[config.mk]
export PLATFORM = ihp-sg13g2
export DESIGN_NAME = chess_board_renderer
export DESIGN_NICKNAME = d
export VERILOG_FILES = /design/src/rtl/chess_board_renderer.sv
export SDC_FILE = /design/constraint.sdc
export NUM_CORES = 2
export LEC_CHECK = 0
export BUFFER_PORTS_ARGS = -buffer_cell sg13g2_buf_4
export CAP_MARGIN = 0
export CORE_MARGIN = 30
export CORE_UTILIZATION = 60
export CTS_BUF_LIST = sg13g2_buf_4 sg13g2_buf_8
export DETAILED_ROUTE_END_ITERATION = 7
export HOLD_SLACK_MARGIN = 0.06
export PLACE_DENSITY_LB_ADDON = 0.25
export SYNTH_ARGS = -nofsm -noshare
export SYNTH_HDL_FRONTEND = slang
export SYNTH_SLANG_ARGS = --single-unit
export TNS_END_PERCENT = 50
[constraint.sdc]
create_clock -name clock -period 13.15 [get_ports clock]
set_input_delay 0.6575 -clock clock [delete_from_list [all_inputs] [get_ports clock]]
set_output_delay 0.6575 -clock clock [all_outputs]
set_load 0.01 [all_outputs]
[src/rtl/chess_board_renderer.sv]
// Raster-scans the LCD panel and emits one RGB565 pixel per handshake beat, painting the chessboard from a
// per-frame snapshot of the layout bus. Square position comes from per-axis sub-counters, so no divider is needed.
module chess_board_renderer #(
    parameter int          LCD_WIDTH     = 240,
    parameter int          LCD_HEIGHT    = 320,
    parameter int          SQUARE_PIXELS = 30,
    parameter int          BOARD_X0      = 0,
    parameter int          BOARD_Y0      = 40,
    parameter int          BORDER        = 2,
    parameter logic [15:0] LIGHT_COLOUR  = 16'hFFDF,
    parameter logic [15:0] DARK_COLOUR   = 16'h8A22,
    parameter logic [15:0] WHITE_PIECE   = 16'hFFFF,
    parameter logic [15:0] BLACK_PIECE   = 16'h0000,
    parameter logic [15:0] CURSOR_COLOUR = 16'h07E0,
    parameter logic [15:0] LOCK_COLOUR   = 16'hF800,
    parameter logic [15:0] TARGET_COLOUR = 16'h001F,
    parameter logic [15:0] BACKGROUND    = 16'h2104
) (
    input  logic         clock,
    input  logic         resetApp,
    input  logic         RenderEnable,
    input  logic [511:0] Layout,
    input  logic         pixelReady,
    output logic [7:0]   xAddr,
    output logic [8:0]   yAddr,
    output logic [15:0]  pixelData,
    output logic         pixelWrite,
    output logic         FrameDone
);

    // state  | meaning
    // IDLE   | no frame in progress, waiting for RenderEnable
    // LATCH  | snapshot Layout, clear counters, load pixel (0,0)
    // STREAM | pixel beats offered to the LCD driver
    // DONE   | one-cycle FrameDone pulse
    typedef enum logic [1:0] {IDLE, LATCH, STREAM, DONE} renderState;

    localparam int              LW         = (SQUARE_PIXELS > 2) ? $clog2(SQUARE_PIXELS) : 1;
    localparam int              BOARD_SPAN = 8 * SQUARE_PIXELS;
    localparam logic [7:0]      X_LAST     = 8'(LCD_WIDTH - 1);
    localparam logic [8:0]      Y_LAST     = 9'(LCD_HEIGHT - 1);
    localparam logic [LW-1:0]   LOCAL_LAST = LW'(SQUARE_PIXELS - 1);

    renderState    state, nextState;
    logic [511:0]  snapshot, colSrc;
    logic [LW-1:0] localX, localY, nextLocalX, nextLocalY, colLocalX, colLocalY;
    logic [2:0]    sqX, sqY, nextSqX, nextSqY, colSqX, colSqY;
    logic [7:0]    nextX, colX;
    logic [8:0]    nextY, colY;
    logic          accept, lastCol, lastPixel, inBoardX, inBoardY;
    logic [15:0]   nextColour;

    function automatic logic [15:0] colourOf(
        input logic [7:0]    px,
        input logic [8:0]    py,
        input logic [LW-1:0] lx,
        input logic [2:0]    sx,
        input logic [LW-1:0] ly,
        input logic [2:0]    sy,
        input logic [511:0]  src
    );
        logic [6:0] sqv;
        logic [2:0] man;
        logic       onBoard, border, piece;
        int         lxi, lyi, inset;
        sqv     = src[{sy, sx, 3'b000} +: 7];
        man     = sqv[2:0];
        lxi     = int'(lx);
        lyi     = int'(ly);
        inset   = 14 - 2 * int'(man);
        onBoard = int'(px) >= BOARD_X0 && int'(px) < BOARD_X0 + BOARD_SPAN &&
                  int'(py) >= BOARD_Y0 && int'(py) < BOARD_Y0 + BOARD_SPAN;
        border  = lxi < BORDER || lyi < BORDER ||
                  lxi >= SQUARE_PIXELS - BORDER || lyi >= SQUARE_PIXELS - BORDER;
        piece   = man != 3'd0 && man != 3'd7 &&
                  lxi >= inset && lxi <= SQUARE_PIXELS - 1 - inset &&
                  lyi >= inset && lyi <= SQUARE_PIXELS - 1 - inset;
        if (!onBoard)
            colourOf = BACKGROUND;
        else if (border && sqv[5])
            colourOf = LOCK_COLOUR;
        else if (border && sqv[6])
            colourOf = TARGET_COLOUR;
        else if (border && sqv[4])
            colourOf = CURSOR_COLOUR;
        else if (piece)
            colourOf = sqv[3] ? WHITE_PIECE : BLACK_PIECE;
        else
            colourOf = (sx[0] ^ sy[0]) ? DARK_COLOUR : LIGHT_COLOUR;
    endfunction

    always_ff @(posedge clock or posedge resetApp) begin
        if (resetApp)
            state <= IDLE;
        else
            state <= nextState;
    end

    always_comb begin
        accept    = pixelWrite & pixelReady;
        lastCol   = xAddr == X_LAST;
        lastPixel = lastCol && yAddr == Y_LAST;
        nextState = state;
        case (state)
            IDLE:    if (RenderEnable) nextState = LATCH;
            LATCH:   nextState = STREAM;
            STREAM:  if (accept && lastPixel) nextState = DONE;
            DONE:    nextState = RenderEnable ? LATCH : IDLE;
            default: nextState = IDLE;
        endcase
    end

    // Sub-counters hold the in-square position of the current pixel; they only move while on the board.
    always_comb begin
        inBoardX   = int'(xAddr) >= BOARD_X0 && int'(xAddr) < BOARD_X0 + BOARD_SPAN;
        inBoardY   = int'(yAddr) >= BOARD_Y0 && int'(yAddr) < BOARD_Y0 + BOARD_SPAN;
        nextX      = xAddr + 8'd1;
        nextY      = yAddr;
        nextLocalX = localX;
        nextSqX    = sqX;
        nextLocalY = localY;
        nextSqY    = sqY;
        if (inBoardX) begin
            if (localX == LOCAL_LAST) begin
                nextLocalX = '0;
                nextSqX    = sqX + 3'd1;
            end else begin
                nextLocalX = localX + LW'(1);
            end
        end
        if (lastCol) begin
            nextX      = '0;
            nextY      = yAddr + 9'd1;
            nextLocalX = '0;
            nextSqX    = '0;
            if (inBoardY) begin
                if (localY == LOCAL_LAST) begin
                    nextLocalY = '0;
                    nextSqY    = sqY + 3'd1;
                end else begin
                    nextLocalY = localY + LW'(1);
                end
            end
        end
    end

    // In LATCH the snapshot is still being loaded, so pixel (0,0) is coloured straight from Layout.
    always_comb begin
        if (state == LATCH) begin
            colX      = '0;
            colY      = '0;
            colLocalX = '0;
            colSqX    = '0;
            colLocalY = '0;
            colSqY    = '0;
            colSrc    = Layout;
        end else begin
            colX      = nextX;
            colY      = nextY;
            colLocalX = nextLocalX;
            colSqX    = nextSqX;
            colLocalY = nextLocalY;
            colSqY    = nextSqY;
            colSrc    = snapshot;
        end
        nextColour = colourOf(colX, colY, colLocalX, colSqX, colLocalY, colSqY, colSrc);
    end

    always_ff @(posedge clock or posedge resetApp) begin
        if (resetApp) begin
            snapshot   <= '0;
            xAddr      <= '0;
            yAddr      <= '0;
            localX     <= '0;
            sqX        <= '0;
            localY     <= '0;
            sqY        <= '0;
            pixelData  <= '0;
            pixelWrite <= 1'b0;
            FrameDone  <= 1'b0;
        end else begin
            case (state)
                LATCH: begin
                    snapshot  <= Layout;
                    xAddr     <= '0;
                    yAddr     <= '0;
                    localX    <= '0;
                    sqX       <= '0;
                    localY    <= '0;
                    sqY       <= '0;
                    pixelData <= nextColour;
                end
                STREAM: begin
                    if (accept && !lastPixel) begin
                        xAddr     <= nextX;
                        yAddr     <= nextY;
                        localX    <= nextLocalX;
                        sqX       <= nextSqX;
                        localY    <= nextLocalY;
                        sqY       <= nextSqY;
                        pixelData <= nextColour;
                    end
                end
                default: ;
            endcase
            pixelWrite <= nextState == STREAM;
            FrameDone  <= nextState == DONE;
        end
    end

endmodule
# Word level (Yosys, flattened, before mapping)
# Cells that the tools add are included.
# word_totals
output_inout_bits	35
regBits	565
ram_bits	0
memories	0
elab_cells	115
latchBits	0
inputBits	516
rom_bits	0
# op_classes
n_lt_le_gt_ge	14
shifts	1
eq_ne	11
reduce_logical	22
muxes	46
bitwise	2
n_addsub	8
div	0
n_mul	0
# ops
operator	count
$mux W512	1
$shiftx A512 B10 Y7	1
$mux W16	7
$mux W5	10
$pmux W16 S2	1
$mux W3	10
$mux W9	3
$mux W8	3
$pmux W5 S2	2
$ge A9 B6 Y1 const B	2
$lt A9 B9 Y1 const B	2
$pmux W9 S2	1
$lt A8 B8 Y1 const B	2
$pmux W8 S2	1
$mux W15	1
$le A6 B7 Y1	2
$logic_and A1 B1 Y1	14
$ge A6 B5 Y1	2
$pmux W3 S2	2
$add A5 B1 Y5 const B	2
$eq A5 B5 Y1 const B	2
$ge A5 B5 Y1 const B	2
$lt A5 B2 Y1 const B	2
$add A9 B1 Y9 const B	1
21 further kinds	28

# Depth between registers and ports, before layout
# logic_depth
word_depth	19
mapped_depth	23
depth_no_buf	14

# Least setup slack after synthesis
# OpenSTA, ideal clock, no wires.
# synth_path
path_kind	register to register
startpoint	register xAddr[4]
endpoint	register pixelData[2]
stages_incl_launch_ff	23
arrival_time_ns	2.627
setup_ns	0.134
synth_period_minus_slack_ns	2.761
t_required_ns	13.016
path_slack_ns	10.389
path_buffers	8
path_cell_list	dfrbpq_1 -> buf_4 -> and4_1 -> buf_2 -> or4_1 -> buf_4 -> o21ai_1 -> buf_2 -> a21o_1 -> buf_2 -> mux4_1 -> a221oi_1 -> and3_1 -> a221oi_1 -> buf_2 -> or2_1 -> buf_2 -> mux2_1 -> a21o_1 -> a221oi_1 -> buf_4 -> a21o_1 -> a221oi_1
# synth_via
elab_chain_cells	18
elab_cells_between_ends	61
cone_classes	add/sub: 3; order compare: 12; eq/ne: 3; shift: 1; mux: 23; bitwise: 1; reduce/logical: 18
# synth_rtl
element	line_no	rtl
start, declared	24	output logic [7:0] xAddr,
start signal, assigned	195	xAddr <= nextX;
$lt A8 B8 Y1	115	inBoardX = int'(xAddr) >= BOARD_X0 && int'(xAddr) < BOARD_X0 + BOARD_SPAN;
$mux W3	123	if (inBoardX) begin
$mux W3	131	if (lastCol) begin
$mux W3	149	if (state == LATCH) begin
$shiftx A512 B10 Y7	66	sqv = src[{sy, sx, 3'b000} +: 7];
$sub A4 B4 Y5 (tied with other cells)	70	inset = 14 - 2 * int'(man);
$sub A6 B5 Y7 (tied with other cells)	76, 77	
$le A6 B7 Y1 or $logic_and A1 B1 Y1 (tied branches)	76, 75	
$logic_and A1 B1 Y1 (2 in series)	76	lxi >= inset && lxi <= SQUARE_PIXELS - 1 - inset &&
$logic_and A1 B1 Y1	77	lyi >= inset && lyi <= SQUARE_PIXELS - 1 - inset;
$mux W16	86	else if (piece)
$mux W16	84	else if (border && sqv[4])
$mux W16	82	else if (border && sqv[6])
$mux W16	80	else if (border && sqv[5])
$mux W16	78	if (!onBoard)
$mux W16	194	if (accept && !lastPixel) begin
$pmux W16 S2	182	case (state)
end signal, assigned	191	pixelData <= nextColour;
end signal, assigned	201	pixelData <= nextColour;
end, declared	26	output logic [15:0] pixelData,
# Parallel ways exist; a longest one is shown, timed or not. The select of a mux whose other input is x is not followed.
# A chain may end at the register's enable or synchronous reset.

# Worst setup path in the final report
# layout_path
startpoint	register xAddr[1]
endpoint	register pixelData[4]
# Same word-level chain as after synthesis.

==> impl_results.html <==
<table>
<tr><th>Metric</th><th>Value</th></tr>
<tr><th colspan="2">Worst setup path</th></tr>
<tr><td>Count of cell instances traversed by the critical path</td><td>19</td></tr>
<tr><td>Buf+Inv Stages, Crit Path</td><td>5</td></tr>
<tr><td>Highest cell delay on the worst timing path</td><td>0.55 ns</td></tr>
<tr><td>Sort of element at the end of the critical path</td><td>register</td></tr>
<tr><td>Library cell contributing the largest single delay on the critical path</td><td>nor3_1</td></tr>
<tr><td>Largest delay share family, worst path</td><td>simple AND/OR/NAND/NOR gates</td></tr>
<tr><td>Largest fanout on the critical path</td><td>8</td></tr>
<tr><td>Cells traversed along the worst timing path</td><td>nand4_1 -&gt; nor3_1 -&gt; nor2_1 -&gt; nand2_1 -&gt; buf_1 -&gt; buf_1 -&gt; buf_1 -&gt; buf_1 -&gt; buf_1 -&gt; mux4_1 -&gt; mux2_1 -&gt; nand2_1 -&gt; nand3_1 -&gt; nand3_1 -&gt; a21oi_1 -&gt; nor2_1 -&gt; nand2_1 -&gt; a21o_1 -&gt; o21ai_1</td></tr>
<tr><td>Path type of the worst setup path</td><td>reg -&gt; reg</td></tr>
<tr><td>Required time worst endpoint</td><td>13.37 ns</td></tr>
<tr><td>Count of cells along the worst register-to-register path</td><td>19</td></tr>
<tr><td>Element type at the critical path start</td><td>register</td></tr>
<tr><td>Critical path data arrival time</td><td>4.96 ns</td></tr>
<tr><td>Most frequent CP cell</td><td>buf_1</td></tr>
<tr><th colspan="2">Global route</th></tr>
<tr><td>Wire length of the first global-routing pass</td><td>178 mm</td></tr>
<tr><td>Residual overflow from global routing</td><td>0</td></tr>
<tr><td>Number of global-route vias before repair</td><td>21.6k</td></tr>
<tr><td>Overall global routing resource usage</td><td>0.140</td></tr>
<tr><td>Antenna violations before repair</td><td>0</td></tr>
<tr><td>Largest net degree at the start of global routing</td><td>17</td></tr>
<tr><th colspan="2">STA</th></tr>
<tr><td>Max-slew violation count</td><td>0</td></tr>
<tr><td>Max-slew headroom</td><td>0.577</td></tr>
<tr><td>Total negative setup slack</td><td>0 ns</td></tr>
<tr><td>Hold Fails Final Rpt</td><td>0</td></tr>
<tr><td>Setup-violating endpoint count in the final report</td><td>0</td></tr>
<tr><td>Minimum clock period</td><td>4.74 ns</td></tr>
<tr><td>Post-route fraction of the period consumed by the critical path</td><td>0.361</td></tr>
<tr><td>Slew at the pin with the worst max-slew slack</td><td>1.06 ns</td></tr>
<tr><td>Upper clock frequency limit</td><td>211 MHz</td></tr>
<tr><td>Pins over their fanout limit</td><td>1</td></tr>
<tr><td>Clock Skews</td><td>0.00917 ns</td></tr>
<tr><td>Setup repair after global routing missed its margin</td><td>false</td></tr>
<tr><th colspan="2">Routing</th></tr>
<tr><td>Routed wire per std cell</td><td>43.0 um</td></tr>
<tr><td>Number of remaining DRC errors</td><td>0</td></tr>
<tr><td>Number of detailed-route iterations in the first pass</td><td>5</td></tr>
<tr><td>Total via count in the routed design</td><td>approximately 21k</td></tr>
<tr><td>Length of routed Metal3 wiring</td><td>57.3 mm</td></tr>
<tr><td>Remaining antenna violation count</td><td>0</td></tr>
<tr><td>Metal2 Routed Length</td><td>60.7 mm</td></tr>
<tr><td>Total length of routed Metal4 wires</td><td>7.30 mm</td></tr>
<tr><td>Vias per std cell</td><td>7.13</td></tr>
<tr><td>DRT Wirelength</td><td>around 130 mm</td></tr>
<tr><td>Number of violations reported at the end of detailed-routing iteration 0</td><td>around 1.6k</td></tr>
<tr><th colspan="2">Clock network</th></tr>
<tr><td>H-tree lvl count</td><td>4</td></tr>
<tr><td>Clock tree from TritonCTS</td><td>done</td></tr>
<tr><td>Number of buffers created by CTS</td><td>79</td></tr>
<tr><td>Hold-fix buffer count after cts</td><td>0</td></tr>
<tr><td>Longest Clk Path Bufs</td><td>3</td></tr>
<tr><td>TritonCTS Sinks</td><td>495</td></tr>
<tr><td>Worst-path clk slew</td><td>0.03 ns</td></tr>
<tr><td>Total of cells resized after clock tree synthesis</td><td>0</td></tr>
<tr><td>Clock network latency to the later pin of the worst-skew pair</td><td>0.35 ns</td></tr>
<tr><td>Root buffer selected by CTS</td><td>buf_8</td></tr>
<tr><td>Post-CTS setup buffer count</td><td>0</td></tr>
<tr><th colspan="2">Synthesis</th></tr>
<tr><td>Leading area contributor after synthesis</td><td>dfrbpq_1</td></tr>
<tr><td>Leading cell types by total area after synthesis</td><td>dfrbpq_1, mux2_1, mux4_1, a21oi_1, o21ai_1</td></tr>
<tr><td>Mapped Area</td><td>about 46000 sq um</td></tr>
<tr><td>Synthesized area divided by synthesized cell count</td><td>between 20 and 25 sq um</td></tr>
<tr><td>Flop and latch count out of synthesis</td><td>495</td></tr>
<tr><td>Yosys cell types</td><td>36</td></tr>
<tr><td>Synth Instances</td><td>2293</td></tr>
<tr><td>Sequential fraction of the synthesis area</td><td>0.522</td></tr>
<tr><td>Top cell type's share of synthesized area</td><td>0.522</td></tr>
<tr><td>Post-synth net total</td><td>2809</td></tr>
<tr><td>Number of warnings issued by yosys</td><td>1</td></tr>
<tr><th colspan="2">Floorplan</th></tr>
<tr><td>Number of well taps</td><td>0</td></tr>
<tr><td>FP Rows</td><td>73</td></tr>
<tr><td>Die outline height</td><td>338 um</td></tr>
<tr><td>Floorplan die area</td><td>between 100000 and 150000 sq um</td></tr>
<tr><td>Initial Util</td><td>0.606</td></tr>
<tr><td>Area of the core region</td><td>between 70000 and 80000 sq um</td></tr>
<tr><td>Total I/O pin count</td><td>551</td></tr>
<tr><td>Die width</td><td>338 um</td></tr>
<tr><th colspan="2">Pwr</th></tr>
<tr><td>Peak supply drop</td><td>1.92 mV</td></tr>
<tr><td>Power per standard cell area</td><td>~100 nW/um^2</td></tr>
<tr><td>Total leakage power</td><td>1800 nW</td></tr>
<tr><td>Overall power</td><td>0.00563 W</td></tr>
<tr><th colspan="2">Layout</th></tr>
<tr><td>Area growth from synthesis to layout</td><td>19.1%</td></tr>
<tr><td>Post-route cell area</td><td>55300 sq um</td></tr>
<tr><td>Nets@finish</td><td>about 3.4k</td></tr>
<tr><td>Fraction of final layout cells sized beyond drive strength 1</td><td>0.199</td></tr>
<tr><td>Number of inserted diodes</td><td>0</td></tr>
<tr><td>Final standard cell utilization of the core</td><td>0.721</td></tr>
<tr><td>Number of standard cells in the layout, taps in and fillers out</td><td>between 2k and 3k</td></tr>
<tr><th colspan="2">Place</th></tr>
<tr><td>Global placer's final weighted congestion</td><td>around 0.61</td></tr>
<tr><td>Placed cell count</td><td>2836</td></tr>
<tr><td>Post-detailed-placement cell area</td><td>53400 sq um</td></tr>
<tr><td>Post-detailed-placement half-perimeter wirelength</td><td>around 100 mm</td></tr>
<tr><td>Number of buffer cells added on primary ports</td><td>486</td></tr>
<tr><th colspan="2">Min path</th></tr>
<tr><td>Hold Path Depth</td><td>2</td></tr>
<tr><td>Min-Delay Path Class</td><td>reg -&gt; reg</td></tr>
<tr><th colspan="2">Outcome</th></tr>
<tr><td>Status</td><td>complete, but fails checks</td></tr>
<tr><td>Violations in the final reports</td><td>max-fanout violations</td></tr>
<tr><th colspan="2">Flow run</th></tr>
<tr><td>Maxcap violations</td><td>0</td></tr>
</table>
[cell usage after synthesis]
cell and instances:
buf_2 88, buf_1 115, xor2_1 4, or2_1 12, a22oi_1 18, nand3b_1 16, a21oi_2 1, xnor2_1 7
nor4_1 29, and3_1 9, and4_1 9, o21ai_1 153, buf_8 9, a221oi_1 42, buf_4 29, nand2_1 110
nand2_2 2, nand2b_1 33, a21o_1 32, nor2_1 121, nor3_1 71, nor2b_2 1, nor4_2 6, or4_1 7
inv_1 62, a21oi_1 154, a21o_2 1, mux4_1 46, and2_1 27, dfrbpq_1 495, nand3_1 65, nor2b_1 13
nand4_1 19, nor2_2 4, or3_1 13, mux2_1 470
[layer usage]
layer	up-vias	GRT usage	part of all wire
Metal5	-	0.000511	0.0017
Metal4	23	0.0120	0.058
Metal3	857	0.227	0.46
Metal2	10000	0.332	0.48
Metal1	9881	-	-
[cell families after synthesis]
| logic type | after synthesis | share of synthesized area |
|---|---|---|
| buffers and inverters | 303 | 0.0561 |
| AND/OR/NAND/NOR | 567 | 0.110 |
| XOR/XNOR | 11 | 0.00344 |
| AO/OA/AOI/OAI | 401 | 0.0867 |
| multiplexers | 516 | 0.221 |
| flip-flops | 495 | 0.522 |
[layout make-up]
type | instances | area [sq um]
clock inverter | 1 | 5.44
clock buffer | 81 | 1910
sequential | 495 | 24200
inverter | 62 | 337
timing repair buffer | 784 | 9220
fill | 3179 | 21400
multi-input combinational | 1495 | 19600
[power by group]
group,internal (W),total (W),switching (W)
Sequential,0.00301,0.00321,0.000206
Combinational,0.000859,0.00158,0.000725
Clock,0.000454,0.000835,0.000380
[path summary, 6_finish.rpt]
check / start / end / slack, ns
setup reg to reg: xAddr[1] / pixelData[4] / 8.41
setup / recovery: xAddr[1] / pixelData[4] / 8.41
max in group asynchronous: resetApp / xAddr[2] / 10.80
min in group asynchronous: resetApp / snapshot[5] / 0.71
hold reg to reg: snapshot[449] / snapshot[449] / 0.30
hold / removal: snapshot[449] / snapshot[449] / 0.30
[layout by cell type, fill, tap and decap left out, drive strengths merged]
cell type,n
and2,27
a21o,33
a221oi,42
nor3,71
nor4,35
nand3,65
a22oi,18
mux4,46
or2,12
nor2b,14
mux2,470
dfrbpq,495
a21oi,155
buf,865
and4,9
or3,13
nand4,19
or4,7
nand3b,16
and3,9
xnor2,7
nand2b,33
nor2,125
inv,63
nand2,112
xor2,4
o21ai,153
[stage by stage]
| step | setup slack, ns | hold slack, ns |
|---|---|---|
| 2_1_floorplan | 3.97 | 0.269 |
| 3_3_place_gp | 8.55 | 0.281 |
| 3_5_place_dp | 8.49 | 0.285 |
| 4_1_cts | 8.47 | 0.295 |
| 5_1_grt | 8.00 | 0.309 |
| 6_report | 8.41 | 0.298 |
[worst min-delay path, delay by kind of cell, from the launching register on]
| family | cells | cell delay (ns) |
|---|---|---|
| AND/OR/NAND/NOR | 2 | 0.10 |
| flip-flops | 1 | 0.17 |
[sequential cells by signal, indices dropped and copies added, names as in the netlist]
| name | cells |
|---|---|
| state | 2 |
| pixelWrite | 1 |
| sqX | 3 |
| yAddr | 9 |
| localY | 5 |
| localX | 5 |
| xAddr | 8 |
| pixelData | 10 |
| FrameDone | 1 |
| sqY | 3 |
| snapshot | 448 |
Power figures use the tool's default switching activity.
